--- src/rtl/alu_bus_sequencer_pkg.sv ---
// Shared encodings for the ALU bus sequencer: op codes, status codes, FSM state indices.
package alu_bus_sequencer_pkg;

    typedef enum logic [1:0] {
        OP_ADD = 2'b00,
        OP_SUB = 2'b01,
        OP_MUL = 2'b10,
        OP_DIV = 2'b11
    } op_e;

    typedef enum logic [1:0] {
        ST_OK      = 2'b00,
        ST_TIMEOUT = 2'b01,
        ST_PROTO   = 2'b10
    } st_e;

    localparam int unsigned NUM_STATES = 6;
    localparam int unsigned IDX_IDLE   = 0;
    localparam int unsigned IDX_LOAD0  = 1;
    localparam int unsigned IDX_LOAD1  = 2;
    localparam int unsigned IDX_LOAD2  = 3;
    localparam int unsigned IDX_WAIT   = 4;
    localparam int unsigned IDX_RESP   = 5;

    // mul and div return a Q word as well as an A word
    function automatic logic op_needs_q(op_e op);
        return (op == OP_MUL) || (op == OP_DIV);
    endfunction

endpackage

--- src/rtl/alu_result_capture.sv ---
// Captures pushed A/Q words one cycle after their strobes and flags protocol violations.
module alu_result_capture
    import alu_bus_sequencer_pkg::*;
#(
    parameter int unsigned WIDTH = 8
) (
    input  logic             clk,
    input  logic             reset,
    input  logic             clear,
    input  logic             active,
    input  op_e              op,
    input  logic             push_a,
    input  logic             push_q,
    input  logic             early_end,
    input  logic [WIDTH-1:0] outbus,
    output logic [WIDTH-1:0] cap_a,
    output logic [WIDTH-1:0] cap_q,
    output logic             all_seen_c,
    output logic             err_c
);

    logic need_q;
    logic a_hit;
    logic q_hit;
    logic pend_a_q;
    logic pend_q_q;
    logic seen_a_q;
    logic seen_q_q;
    logic err_q;

    assign need_q = op_needs_q(op);
    assign a_hit  = push_a & active;
    assign q_hit  = push_q & active;

    // Sticky error plus anything detected this cycle, so a same-cycle END sees it
    assign err_c = err_q
                 | (a_hit & seen_a_q)
                 | (q_hit & seen_q_q)
                 | (q_hit & ~need_q)
                 | early_end;

    assign all_seen_c = seen_a_q & (seen_q_q | ~need_q);

    always_ff @(posedge clk) begin
        if (!reset || clear) begin
            pend_a_q <= 1'b0;
            pend_q_q <= 1'b0;
            seen_a_q <= 1'b0;
            seen_q_q <= 1'b0;
            err_q    <= 1'b0;
            cap_a    <= '0;
            cap_q    <= '0;
        end else begin
            pend_a_q <= a_hit;
            pend_q_q <= q_hit & need_q;
            seen_a_q <= seen_a_q | a_hit;
            seen_q_q <= seen_q_q | (q_hit & need_q);
            err_q    <= err_c;
            // Captures are dropped once the response is being presented
            if (pend_a_q && active) begin
                cap_a <= outbus;
            end
            if (pend_q_q && active) begin
                cap_q <= outbus;
            end
        end
    end

endmodule

--- src/rtl/alu_bus_sequencer.sv ---
// Host-side driver of the ALU control unit INBUS/OUTBUS protocol: request in, operands
// serialized onto INBUS, pushed A/Q words collected from OUTBUS, one response out.
module alu_bus_sequencer
    import alu_bus_sequencer_pkg::*;
#(
    parameter int unsigned WIDTH          = 8,
    parameter int unsigned TIMEOUT_CYCLES = 255
) (
    input  logic             clk,
    input  logic             reset,
    input  logic             req_valid,
    output logic             req_ready,
    input  logic [1:0]       req_op,
    input  logic [WIDTH-1:0] req_a,
    input  logic [WIDTH-1:0] req_x,
    input  logic [WIDTH-1:0] req_y,
    output logic             rsp_valid,
    input  logic             rsp_ready,
    output logic [WIDTH-1:0] rsp_a,
    output logic [WIDTH-1:0] rsp_q,
    output logic [1:0]       rsp_status,
    output logic             BEGIN,
    output logic [1:0]       op_code,
    output logic [WIDTH-1:0] inbus,
    input  logic [WIDTH-1:0] outbus,
    input  logic             push_a,
    input  logic             push_q,
    input  logic             END
);

    localparam int unsigned CNT_W = $clog2(TIMEOUT_CYCLES + 1);

    localparam logic [NUM_STATES-1:0] S_IDLE  = 6'b000001;
    localparam logic [NUM_STATES-1:0] S_LOAD0 = 6'b000010;
    localparam logic [NUM_STATES-1:0] S_LOAD1 = 6'b000100;
    localparam logic [NUM_STATES-1:0] S_LOAD2 = 6'b001000;
    localparam logic [NUM_STATES-1:0] S_WAIT  = 6'b010000;
    localparam logic [NUM_STATES-1:0] S_RESP  = 6'b100000;

    logic [NUM_STATES-1:0] state_q;
    logic [NUM_STATES-1:0] state_d;
    op_e                   op_q;
    logic [WIDTH-1:0]      a_q;
    logic [WIDTH-1:0]      x_q;
    logic [WIDTH-1:0]      y_q;
    logic [CNT_W-1:0]      cnt_q;
    st_e                   status_q;
    st_e                   status_d;

    logic accept;
    logic in_wait;
    logic active;
    logic in_op;
    logic timeout_hit;
    logic early_end_c;
    logic all_seen_c;
    logic err_c;

    assign accept      = state_q[IDX_IDLE] & req_valid;
    assign in_wait     = state_q[IDX_WAIT];
    assign active      = state_q[IDX_LOAD1] | state_q[IDX_LOAD2] | in_wait;
    assign in_op       = state_q[IDX_LOAD0] | active;
    assign timeout_hit = in_wait & (cnt_q == CNT_W'(TIMEOUT_CYCLES));
    // END anywhere in the operation before every expected push was scheduled
    assign early_end_c = END & in_op & ~(in_wait & all_seen_c);

    always_ff @(posedge clk) begin
        if (!reset) begin
            state_q <= S_IDLE;
        end else begin
            state_q <= state_d;
        end
    end

    always_comb begin
        state_d  = state_q;
        status_d = status_q;
        case (state_q)
            S_IDLE: begin
                if (req_valid) begin
                    state_d  = S_LOAD0;
                    status_d = ST_OK;
                end
            end
            S_LOAD0: state_d = S_LOAD1;
            S_LOAD1: state_d = (op_q == OP_DIV) ? S_LOAD2 : S_WAIT;
            S_LOAD2: state_d = S_WAIT;
            S_WAIT: begin
                if (END || timeout_hit) begin
                    state_d = S_RESP;
                    if (err_c) begin
                        status_d = ST_PROTO;
                    end else if (END) begin
                        status_d = ST_OK;
                    end else begin
                        status_d = ST_TIMEOUT;
                    end
                end
            end
            S_RESP: begin
                if (rsp_ready) begin
                    state_d = S_IDLE;
                end
            end
            default: state_d = S_IDLE;
        endcase
    end

    // Request latch, timeout counter and response status
    always_ff @(posedge clk) begin
        if (!reset) begin
            op_q     <= OP_ADD;
            a_q      <= '0;
            x_q      <= '0;
            y_q      <= '0;
            cnt_q    <= '0;
            status_q <= ST_OK;
        end else begin
            status_q <= status_d;
            if (accept) begin
                op_q  <= op_e'(req_op);
                a_q   <= req_a;
                x_q   <= req_x;
                y_q   <= req_y;
                cnt_q <= '0;
            end else if (in_op) begin
                cnt_q <= cnt_q + CNT_W'(1);
            end
        end
    end

    alu_result_capture #(
        .WIDTH(WIDTH)
    ) u_capture (
        .clk       (clk),
        .reset     (reset),
        .clear     (accept),
        .active    (active),
        .op        (op_q),
        .push_a    (push_a),
        .push_q    (push_q),
        .early_end (early_end_c),
        .outbus    (outbus),
        .cap_a     (rsp_a),
        .cap_q     (rsp_q),
        .all_seen_c(all_seen_c),
        .err_c     (err_c)
    );

    assign req_ready  = state_q[IDX_IDLE];
    assign rsp_valid  = state_q[IDX_RESP];
    assign BEGIN      = state_q[IDX_LOAD0];
    assign op_code    = in_op ? op_q : OP_ADD;
    assign rsp_status = status_q;

    // Operand load order: div sends A, Q, M; the others send A/Q then M
    always_comb begin
        inbus = '0;
        if (state_q[IDX_LOAD0]) begin
            inbus = (op_q == OP_DIV) ? a_q : x_q;
        end else if (state_q[IDX_LOAD1]) begin
            inbus = (op_q == OP_DIV) ? x_q : y_q;
        end else if (state_q[IDX_LOAD2]) begin
            inbus = y_q;
        end
    end

endmodule

--- config.mk ---
export PLATFORM = ihp-sg13g2
export DESIGN_NAME = alu_bus_sequencer
export DESIGN_NICKNAME = d
export VERILOG_FILES = /design/src/rtl/alu_bus_sequencer_pkg.sv /design/src/rtl/alu_result_capture.sv /design/src/rtl/alu_bus_sequencer.sv
export SDC_FILE = /design/constraint.sdc
export NUM_CORES = 1
export LEC_CHECK = 0
export BUFFER_PORTS_ARGS = -buffer_cell sg13g2_buf_2
export CAP_MARGIN = 40
export CORE_MARGIN = 17
export CORE_UTILIZATION = 40
export DETAILED_ROUTE_END_ITERATION = 6
export PLACE_DENSITY = 0.69
export SLEW_MARGIN = 20
export SYNTH_ARGS = -nofsm -noshare
export SYNTH_HDL_FRONTEND = slang
export SYNTH_SLANG_ARGS = --single-unit
--- constraint.sdc ---
create_clock -name clk -period 1.1 [get_ports clk]
set_clock_uncertainty 0.05 [all_clocks]
set_input_delay 0.165 -clock clk [delete_from_list [all_inputs] [get_ports clk]]
set_output_delay 0.165 -clock clk [all_outputs]
set_load 0.05 [all_outputs]
### After elaboration in Yosys (flattened, before gate mapping)

Cells that the tools add are included.

| storage, ports and cells | value |
|---|---|
| logic and storage cells | 78 |
| output and inout port bits | 31 |
| flip-flop bits (word level) | 63 |
| input bits | 41 |

| operators by class | value |
|---|---|
| mux-type cells | 16 |
| bitwise logic cells | 25 |
| $add $sub $neg | 1 |
| reduce and logical (&&, ||, !) cells | 10 |
| eq/ne operators | 12 |

Operators by type and width:

| kind | count |
|---|---|
| 8-bit two-way mux | 5 |
| 6-bit one-hot mux with 6 select lines | 1 |
| 6-bit two-way mux | 3 |
| 1-bit bitwise AND | 12 |
| 1-bit bitwise OR | 10 |
| 8-bit by 1-bit adder with 8-bit output, second input constant | 1 |
| 8-bit == test, second input constant | 1 |
| 2-bit two-way mux | 4 |
| 6-bit by 1-bit == test with 1-bit output, second input constant | 1 |
| 6-bit by 2-bit == test with 1-bit output, second input constant | 1 |
| 6-bit by 3-bit == test with 1-bit output, second input constant | 1 |
| 6-bit by 4-bit == test with 1-bit output, second input constant | 1 |
| 6-bit by 5-bit == test with 1-bit output, second input constant | 1 |
| 6-bit == test, second input constant | 1 |
| 2-bit != test, second input constant | 3 |
| 3-bit AND reduction | 2 |
| 5-bit two-way mux | 1 |
| 2-bit == test, second input constant | 2 |
| 2-bit one-hot mux with 2 select lines | 1 |
| 1-bit logical OR | 3 |
| 1-bit NOT | 3 |
| 1-bit logical AND | 2 |
| 2-bit nonzero test | 1 |
| 2-bit OR reduction | 1 |
| other kinds (2) | 2 |

### Depth between registers and ports, before layout

Gate-level depths: netlist (run 1).

| logic depth | value |
|---|---|
| word-level depth | 12 |
| gate-level depth with buffers | 7 |
| depth with buffers taken out | 5 |

### Hierarchy

A second synthesis (run 1) with hierarchy kept.

| second synthesis, totals | value |
|---|---|
| cells, all modules | 360 |
| area total of the unflattened synthesis | 5,963.9 um^2 |

Modules (own cells, without submodules):

| module | area each (um^2) | instances | cells an instance |
|---|---|---|---|
| alu_bus_sequencer | 4,127.8 | 1 | 265 |
| alu_result_capture | 1,836.2 | 1 | 95 |

### Worst setup path before layout (run 1)

Ideal clock, no wire load.

| timing | value |
|---|---|
| path kind | flip-flop to output port |
| from | register state_q[1] |
| to | output port inbus[3] |
| buffers on the path | 2 |
| required time | 0.885 ns |
| arrival | 1.076 ns |
| stages on the path, launching flop included | 6 |
| slack | -0.191 ns |
| cells stage by stage | dfrbpq_1 -> buf_16 -> buf_1 -> and3_1 -> a22oi_1 -> nand2_1 |

| between the ends | value |
|---|---|
| word-level cells in the longest chain between the ends | 1 |

Ends and longest elaborated chain:

| item | line | text |
|---|---|---|
| start: declaration | alu_bus_sequencer.sv:40 | `logic [NUM_STATES-1:0] state_q;` |
| start signal: assignment | alu_bus_sequencer.sv:71 | `state_q <= state_d;` |
| 8-bit two-way mux | alu_bus_sequencer.sv:159 | `if (state_q[IDX_LOAD0]) begin` |
| end: declaration | alu_bus_sequencer.sv:24 | `output logic [WIDTH-1:0] inbus,` |

Every way passes these cells.

### Worst setup path after layout (run 1)

| timing | value |
|---|---|
| from | register op_q[1] |
| to | register state_q[3] |

| between the ends | value |
|---|---|
| word-level cells in the longest chain between the ends | 3 |

Ends and longest elaborated chain:

| item | line | text |
|---|---|---|
| start: declaration | alu_bus_sequencer.sv:42 | `op_e op_q;` |
| start signal: assignment | alu_bus_sequencer.sv:121 | `op_q <= op_e'(req_op);` |
| 2-bit == test | alu_bus_sequencer.sv:86 | `S_LOAD1: state_d = (op_q == OP_DIV) ? S_LOAD2 : S_WAIT;` |
| 5-bit two-way mux | alu_bus_sequencer.sv:86 |  |
| 6-bit one-hot mux with 6 select lines | alu_bus_sequencer.sv:78 | `case (state_q)` |

Every way passes these cells.
A chain may end at the register's enable or synchronous reset.

==> flow_metrics.tcl, run 1 <==
set metrics [dict create \
    ff2ff_setup_slack_ns -0.38 \
    worstPathRequired_ns 1.24 \
    crit_fanout 2 \
    crit_arrival_ns 1.61 \
    fin_util_pct 61.7 \
    synthCells 356 \
    layout-drive-gt1-share_pct 26.4 \
    layout.nets 638 \
    hpwl_um 9770 \
    io_buffers 71 \
    final_max_slew_viol_count 0 \
    tns_ns -3.21 \
    yosys_warnings 1 \
    initial_utilization_pct 41.5 \
    overflow 0 \
    wl_metal2_um 7530 \
    wl_metal3_um 5350 \
    synth.ff_latch_count 63 \
    clk_path_buf_depth 2 \
    rr_endpoint "state_q[3]$_SDFFE_PN0P_" \
    antenna_found_initial 0 \
    cts.sinks 63 \
    seq_area_frac_synth_pct 52.7 \
    grtUsageTotal_pct 7.85 \
    worstMarginPinSlew_ns 0.193 \
    core_area_mm2 0.0141 \
    violations "max-fanout violations, negative setup slack" \
    die_w_um 155 \
    layout_worst_path_cycle_share_pct 134 \
    grt_pass1_wl_um 21400 \
    dr.pass1.iters 4 \
    syn_area_mm2 0.00586 \
    fin_crit_ns 1.48 \
    layout_commonest_cell "buf_2" \
    n_tap_cell 0 \
    first_global_vias 3283 \
    drt-wirelength-per-cell_um 22.6 \
    start_kind "register" \
    clkTransAtPathRegs_ns 0.03 \
    drv_fanout 1 \
    vias 3325 \
    outcome "complete, but fails checks" \
    drc 0 \
    syn_area_per_cell_um2 16.5 \
    worstSkewPairLatency_ns 0.33 \
    diodes 0 \
    ys_types 31 \
    cts_buffers 17 \
    cp-end-kind "register" \
    finalHoldViolCount 0 \
    reg2reg_from "op_q[1]$_SDFFE_PN0P_" \
    dr_wl_metal4_um 805 \
    grt_max_degree 17 \
    powerDensity_mw_per_mm2 691 \
    drtIter0Drc 252 \
    detailedPlace.worstSlack_ns -0.0290 \
    rows 31 \
    area_delta_synth_final_pct 48.7 \
    r2r_cells 14 \
    ant_nets 0 \
    holdPathStages 4 \
    fin_ws_ns -0.375 \
    root_buffer "buf_4" \
    io_pins 72 \
    critical_path_class "register to register" \
    cts_tree "done" \
    peakVddDrop_v 0.0103 \
    power_mw 6.02 \
    leakage_nw 404 \
    max_slew_margin_pct 92.3 \
    setup_viol 13 \
    drv_cap 0 \
    hold_start "rsp_ready" \
    timing.fmax_mhz 678 \
    mostFrequentLayoutCells "buf_2, nand2_1, tiehi" \
    routed_wl_um 13700 \
    via_per_inst 5.48 \
    rsz0062_at_grt "true" \
    hold_class "primary input to register" \
    hold_end "state_q[5]$_SDFFE_PN0P_" \
    dieHeight_um 155 \
    whs_ns 0.0291 \
    place.gp.congestion 0.493 \
    cts_max_level 4 \
    dieArea_mm2 0.0240 \
]
==> how the worst max path moves through the flow <==
stage / depth (start not counted) / end / start
floorplan: 5 / inbus[2] / op_q[1]$_SDFFE_PN0P_
finish: 14 / state_q[3]$_SDFFE_PN0P_ / op_q[1]$_SDFFE_PN0P_
detailed placement: 5 / inbus[0] / state_q[1]$_SDFFE_PN0P_
global placement: 7 / state_q[0]$_SDFFE_PN1P_ / state_q[3]$_SDFFE_PN0P_
CTS: 6 / inbus[0] / op_q[1]$_SDFFE_PN0P_
global route: 14 / state_q[3]$_SDFFE_PN0P_ / op_q[1]$_SDFFE_PN0P_
==> worst max-delay path, cell delays in order, from the launching register on <==
cell and delay [ns]:
dfrbpq_2 0.19, buf_2 0.08, and3_1 0.14, buf_1 0.07, buf_2 0.06, buf_1 0.07, buf_1 0.07, buf_1 0.08
buf_1 0.08, buf_1 0.08, buf_1 0.08, buf_1 0.08, buf_1 0.07, nand2_2 0.05, nor4_2 0.08
==> repair_timing <==
action	CTS	global route
setup buffers	17	8
hold buffers	37	0
gates resized for setup	42	31
endpoints found under the setup margin	12	46
pin swaps	13	24
endpoints found under the hold margin	47	0
==> logic make-up after synthesis <==
group | count (synthesis) | share of synthesized area [%]
xor+xnor | 8 | 1.98
mux | 9 | 2.79
flops | 63 | 52.7
compound gates | 72 | 11.5
buf+inv | 31 | 5.30
simple gates | 172 | 25.6
other cells | 1 | 0.124
==> metrics by stage <==
step / instance area [um2] / instances
floorplan: 6350 / 418
global placement: 7110 / 519
detailed placement: 7110 / 519
CTS: 8520 / 601
global route: 8710 / 607
finish: 8710 / 607
==> sequential cells by signal, summed over array words and instances (netlist names) <==
name                flops
op_q                    2
cnt_q                   8
u_capture.pend_a_q      1
y_q                     8
u_capture.err_q         1
u_capture.pend_q_q      1
u_capture.cap_q         8
u_capture.cap_a         8
state_q                 6
x_q                     8
a_q                     8
rsp_status              2
u_capture.seen_a_q      1
u_capture.seen_q_q      1
==> cell type report <==
| type | count | area, um2 |
|---|---|---|
| fill | 719 | 5410 |
| sequential | 63 | 3100 |
| multi-input combinational | 261 | 2570 |
| timing repair buffer | 184 | 2070 |
| clock buffer | 28 | 472 |
| tie | 63 | 457 |
| inverter | 7 | 38.1 |
| clock inverter | 1 | 5.44 |
==> where the power goes <==
part / switching, mW / internal (mW)
registers: 0.0671 / 3.24
logic: 0.447 / 0.384
clock network: 0.665 / 1.21
==> cells in the mapped netlist <==
| cell type | n | area share [%] |
|---|---|---|
| nor4_2 | 4 | 1.5 |
| nor3_2 | 3 | 0.84 |
| or4_1 | 1 | 0.25 |
| buf_4 | 2 | 0.50 |
| buf_8 | 2 | 0.81 |
| and2_1 | 5 | 0.77 |
| nand2_1 | 84 | 10 |
| o21ai_1 | 16 | 2.5 |
| nand2_2 | 2 | 0.37 |
| or3_2 | 1 | 0.25 |
| nor2_1 | 14 | 1.7 |
| a22oi_1 | 9 | 1.7 |
| and3_1 | 3 | 0.65 |
| xnor2_1 | 2 | 0.50 |
| buf_16 | 1 | 0.77 |
| nand4_1 | 5 | 0.93 |
| nand2b_1 | 1 | 0.15 |
| xor2_1 | 6 | 1.5 |
| inv_1 | 7 | 0.65 |
| buf_2 | 7 | 1.1 |
| a21oi_1 | 46 | 7.1 |
| nand3_1 | 29 | 4.5 |
| or3_1 | 2 | 0.43 |
| mux2_1 | 9 | 2.8 |
| nor3_1 | 8 | 1.2 |
| nor2b_1 | 8 | 1.2 |
| tiehi | 1 | 0.12 |
| buf_1 | 12 | 1.5 |
| a221oi_1 | 1 | 0.25 |
| dfrbpq_1 | 63 | 53 |
| nor4_1 | 2 | 0.37 |
==> metal layers <==
metal | GRT usage (%) | share of wire (%) | vias to the layer above
Metal5 | 0 | 0.051 | -
Metal4 | 0 | 5.9 | 2
Metal3 | 11.2 | 39 | 117
Metal2 | 21.3 | 55 | 1502
Metal1 | - | - | 1704
No activity file was read; power rests on OpenSTA's default activity.
==> inputs of run 2 (changes only) <==
--- a/config.mk
+++ b/config.mk
@@ -10,4 +10,5 @@
 export CORE_MARGIN = 17
 export CORE_UTILIZATION = 40
+export CTS_CLUSTER_DIAMETER = 120
 export DETAILED_ROUTE_END_ITERATION = 6
 export PLACE_DENSITY = 0.69
--- a/constraint.sdc
+++ b/constraint.sdc
@@ -3,3 +3,3 @@
 set_input_delay 0.165 -clock clk [delete_from_list [all_inputs] [get_ports clk]]
 set_output_delay 0.165 -clock clk [all_outputs]
-set_load 0.05 [all_outputs]
+set_load 0.1 [all_outputs]
==> run 2 against run 1 <==
Compared with the run above:
- the flow still finishes with violations (max-fanout violations, negative setup slack)
- clock power is 4% higher
- cell area is 4.2% higher
- via count is 1.7% lower
- die area stayed put
- power is 4.5% higher
- critical path type is now register to output pin
==> flow_metrics.tcl, run 2 (synthesis gave the netlist of run 1 again) <==
set metrics [dict create \
    power.share.sequential_pct 52.5 \
    fin_ws_ns -0.402 \
    cts.sinks 63 \
    io_pins 72 \
    tns_ns -3.46 \
    powerDensity_mw_per_mm2 692 \
    p_int_mw 4.97 \
    crit_fanout 4 \
    layout-drive-gt1-share_pct 26.6 \
    cts_buffers 17 \
    violations "max-fanout violations, negative setup slack" \
    start_kind "register" \
    detailedPlace.worstSlack_ns -0.0169 \
    rows 31 \
    drt-wirelength-per-cell_um 23.3 \
    io_buffers 71 \
    peakVddDrop_v 0.00900 \
    timing.fmax_mhz 666 \
    leakage_nw 385 \
    hpwl_um 9940 \
    drc 0 \
    drv_fanout 1 \
    final_max_slew_viol_count 0 \
    drtIter0Drc 212 \
    crit_path_top_delay_cell "dfrbpq_2" \
    worstMarginPinSlew_ns 0.227 \
    layout.nets 640 \
    core_area_mm2 0.0141 \
    antenna_found_initial 0 \
    cts_max_level 4 \
    place.gp.congestion 0.476 \
    routed_wl_um 14200 \
    pwr-share-clk_pct 31.0 \
    initial_utilization_pct 41.5 \
    first_global_vias 3296 \
    fin_crit_ns 1.50 \
    rsz0062_at_grt "true" \
    grtUsageTotal_pct 8.08 \
    area_delta_synth_final_pct 54.9 \
    root_buffer "buf_4" \
    hold_class "primary input to register" \
    grt_max_degree 17 \
    critical_path_class "register to output pin" \
    die_w_um 155 \
    dr.pass1.iters 4 \
    cp-end-kind "output pin" \
    dieHeight_um 155 \
    finalHoldViolCount 0 \
    switching_share_pct 20.9 \
    max_slew_margin_pct 91.0 \
    pwr-share-comb_pct 16.4 \
    via_per_inst 5.34 \
    vias 3270 \
    mostFrequentLayoutCells "buf_2, nand2_1, tiehi" \
    outcome "complete, but fails checks" \
    worstPathRequired_ns 0.88 \
    crit_arrival_ns 1.29 \
    overflow 0 \
    layout_commonest_cell "buf_2" \
    grt_pass1_wl_um 21800 \
    worstSkewPairLatency_ns 0.33 \
    clkTransAtPathRegs_ns 0.03 \
    dieArea_mm2 0.0240 \
    cts_tree "done" \
    crit_chain "nand2_2, buf_4, buf_8, mux2_1, a22oi_1, o21ai_1, buf_2, buf_16" \
    layout_worst_path_cycle_share_pct 137 \
    drv_cap 0 \
    clk_path_buf_depth 2 \
    setup_viol 17 \
    p_switching_mw 1.32 \
    ant_nets 0 \
    n_tap_cell 0 \
    diodes 0 \
    max_stage_delay_ns 0.19 \
]
run 2: worst paths after layout:
kind / cells past startpoint / startpoint / to / slack (ns)
worst max-delay path: 8 / op_q[1]$_SDFFE_PN0P_ / inbus[0] / -0.40
worst min-delay path: 4 / rsp_ready / state_q[5]$_SDFFE_PN0P_ / 0.05
worst max register to register: 9 / state_q[2]$_SDFFE_PN0P_ / state_q[5]$_SDFFE_PN0P_ / -0.12
worst min register to register: 2 / u_capture.cap_q[0]$_SDFFE_PP0P_ / u_capture.cap_q[0]$_SDFFE_PP0P_ / 0.25
run 2: cell type report:
cell class / instances / area (um2)
clock buffers: 31 / 494
clock inverters: 1 / 5.44
flip-flops and latches: 63 / 3100
inverters: 7 / 38.1
multi-input cells: 261 / 2560
tie cells: 63 / 457
fillers: 723 / 5040
repair buffers: 186 / 2420
run 2: power groups by stage:
stage	logic, mW	registers, mW	clock network, mW
finish	1.03	3.30	1.95
floorplan	0.481	3.37	0
global route	1.11	3.31	2.09
CTS	0.955	3.30	1.97
detailed placement	0.787	3.34	0
global placement	0.776	3.33	0
run 2: per-stage QoR:
stage	util [%]	power (mW)	hold slack, ns	cell area [um2]	std cells
after global routing	64.3	6.52	0.0526	9080	612
after detailed placement	53.6	4.12	0.238	7570	525
after floorplan	-	3.85	0.203	6420	418
after global placement	53.6	4.11	0.233	7570	525
final	64.3	6.28	0.0488	9080	612
after CTS	62.9	6.23	0.0228	8880	602
run 2: what timing repair did:
action	in CTS	in global routing
hold buffers	37	0
resized for setup	29	25
pin swaps	10	10
endpoints found under the setup margin	17	53
endpoints found under the hold margin	47	0
setup buffers	8	11
run 2: critical path: cells and delay by family, from the launching register on:
kind	cells	cell delay, ns
AOI/OAI and AO/OA	2	0.16
muxes	1	0.14
buffers and inverters	4	0.37
DFF	1	0.19
and+or+nand+nor	1	0.09
run 2: routing by layer:
metal   track usage (%)  part of all wire [%]  wire length, um  vias to the layer above
Metal4            0.152                   6.3              892                        0
Metal2             22.2                    56             8020                     1438
Metal3             11.3                    37             5320                      121
Metal1                -                     -                -                     1711
Metal5                0                     0                0                        -
==> inputs of run 3 (changes only) <==
CORE_MARGIN = default   (was 17)
CTS_BUF_LIST = sg13g2_buf_8   (was default)
==> run 3 against run 2 <==
Compared with the run above:
- the run still ends with max-fanout violations, negative setup slack unresolved
- critical path depth decreased by 2
- register-to-register slack improved by 0.09 ns
- combinational power decreased by 17%
- worst hold slack improved by 0.011 ns
- via count decreased by 8.3%
- clock power decreased by 7%
- worst setup slack improved by 0.16 ns
- cell count decreased by 7.7%
- largest cell class unchanged
==> flow_metrics.tcl, run 3 (synthesis gave the netlist of run 1 again) <==
set metrics [dict create \
    area_delta_synth_final_pct 40.9 \
    switching_share_pct 20.6 \
    io_buffers 71 \
    layout_worst_path_cycle_share_pct 122 \
    finalHoldViolCount 0 \
    clkTransAtPathRegs_ns 0.03 \
    crit_chain "nand2_2, buf_1, mux2_1, a22oi_1, o21ai_1, buf_16" \
    place.gp.congestion 0.480 \
    ff2ff_setup_slack_ns -0.03 \
    postLayoutCellArea_mm2 0.00826 \
    io_pins 72 \
    cts_hold_buffers 0 \
    first_global_vias 2963 \
    rr_endpoint "rsp_status[0]$_SDFFE_PN0P_" \
    outcome "complete, but fails checks" \
    grtUsageTotal_pct 6.90 \
    layout_commonest_cell "buf_2" \
    max_slew_margin_pct 89.8 \
    hpwl_um 9780 \
    rows 31 \
    worstPathRequired_ns 0.88 \
    core_area_mm2 0.0141 \
    rsz0062_at_grt "true" \
    p_switching_mw 1.24 \
    initial_utilization_pct 41.5 \
    drv_fanout 1 \
    critical_path_class "register to output pin" \
    postPlaceCellArea_mm2 0.00752 \
    nFillCells 758 \
    cp_top_family "compound AO/OA/AOI/OAI gates" \
    wl_metal2_um 7090 \
    grt_max_degree 17 \
    reg2reg_from "state_q[3]$_SDFFE_PN0P_" \
    dieArea_mm2 0.0243 \
    worstSkewPairLatency_ns 0.22 \
    cts_tree "done" \
    power.share.sequential_pct 55.3 \
    n_tap_cell 0 \
    drtIter0Drc 185 \
    crit_arrival_ns 1.13 \
    detailedPlace.worstSlack_ns -0.0673 \
    die_w_um 156 \
    fin_crit_ns 1.34 \
    mostFrequentLayoutCells "buf_2, nand2_1, tiehi" \
    root_buffer "buf_8" \
    crit_path_top_delay_cell "o21ai_1" \
    layout-drive-gt1-share_pct 27.3 \
    drt-wirelength-per-cell_um 22.1 \
    hold_end "u_capture.pend_a_q$_SDFF_PP0_" \
    cp-end-kind "output pin" \
    wl_metal3_um 5070 \
    diodes 0 \
    cts.sinks 63 \
    critical_path_buf_inv_count 2 \
    pwr-share-comb_pct 14.3 \
    start_kind "register" \
    hold_class "primary input to register" \
    setup_viol 13 \
    clk_path_buf_depth 2 \
    grt_pass1_wl_um 18800 \
    final_max_slew_viol_count 0 \
    crit_fanout 3 \
    drc 0 \
    leakage_nw 422 \
    hold_start "push_a" \
    via_per_inst 5.31 \
    layout.nets 597 \
    dr_wl_metal4_um 324 \
    holdPathStages 3 \
    drv_cap 0 \
    worstMarginPinSlew_ns 0.257 \
    ant_nets 0 \
    power_mw 5.99 \
    cts_max_level 4 \
    timing.fmax_mhz 744 \
    peakVddDrop_v 0.00771 \
    powerDensity_mw_per_mm2 726 \
    overflow 0 \
    violations "max-fanout violations, negative setup slack" \
    dr.pass1.iters 4 \
    r2r_cells 6 \
    antenna_found_initial 0 \
    pwr-share-clk_pct 30.4 \
    p_int_mw 4.75 \
    max_stage_delay_ns 0.24 \
    fin_ws_ns -0.245 \
    dieHeight_um 156 \
    routed_wl_um 12500 \
    vias 2999 \
    cts_buffers 17 \
]
-- run 3: changes by cell type in the layout (fill, tap and decap cells not counted), sizes merged --
cell | before | now
buf | 180 | 160
inv | 8 | 18
dlygate4sd3 | 37 | 0
-- run 3: final cells by class --
| cell class | count | area [um2] | area share (%) |
|---|---|---|---|
| clock buffer | 17 | 401 | 4.86 |
| tie | 63 | 457 | 5.54 |
| inverter | 7 | 38.1 | 0.462 |
| clock inverter | 11 | 59.9 | 0.725 |
| timing repair buffer | 143 | 1630 | 19.8 |
| sequential | 63 | 3100 | 37.6 |
| multi-input combinational | 261 | 2570 | 31.1 |
-- run 3: worst max path at each step --
stage	startpoint	endpoint	slack, ns	depth (start not counted)
2_1_floorplan	op_q[1]$_SDFFE_PN0P_	inbus[2]	-0.41	5
3_3_place_gp	op_q[1]$_SDFFE_PN0P_	inbus[3]	-0.03	6
3_5_place_dp	op_q[1]$_SDFFE_PN0P_	inbus[4]	-0.07	6
4_1_cts	op_q[1]$_SDFFE_PN0P_	inbus[7]	-0.25	6
5_1_grt	op_q[1]$_SDFFE_PN0P_	inbus[1]	-0.31	8
6_report	op_q[1]$_SDFFE_PN0P_	inbus[7]	-0.24	6
-- run 3: power groups by stage --
stage	combinational [mW]	sequential, mW	clock, mW
floorplan	0.481	3.37	0
global placement	0.748	3.34	0
detailed placement	0.763	3.34	0
CTS	0.793	3.31	1.86
global route	0.931	3.32	1.97
finish	0.858	3.31	1.82
-- run 3: per-stage QoR --
step | hold slack [ns] | utilization (%) | cells | TNS [ns]
after detailed placement | 0.240 | 53.2 | 521 | -0.831
after global placement | 0.236 | 53.2 | 521 | -0.156
after CTS | 0.0493 | 57.2 | 555 | -2.01
after global routing | 0.0348 | 58.5 | 565 | -3.44
after floorplan | 0.203 | - | 418 | -2.31
final | 0.0596 | 58.5 | 565 | -2.05
-- run 3: worst min-delay path, delay by kind of cell --
kind	cells	cell delay, ns
buf+inv	2	0.10
simple gates	1	0.03
-- run 3: timing repair --
action | CTS | global route
endpoints found under the setup margin | 34 | 52
resized for setup | 13 | 21
gates cloned | 0 | 0
setup buffers | 6 | 11
pin swaps | 8 | 19
-- run 3: routing by layer --
| layer | part of all wire [%] | global-route usage [%] | vias to the layer above |
|---|---|---|---|
| Metal5 | 0 | 0 | - |
| Metal4 | 2.6 | 0 | 0 |
| Metal1 | - | - | 1615 |
| Metal2 | 57 | 18.4 | 1325 |
| Metal3 | 41 | 10.1 | 59 |
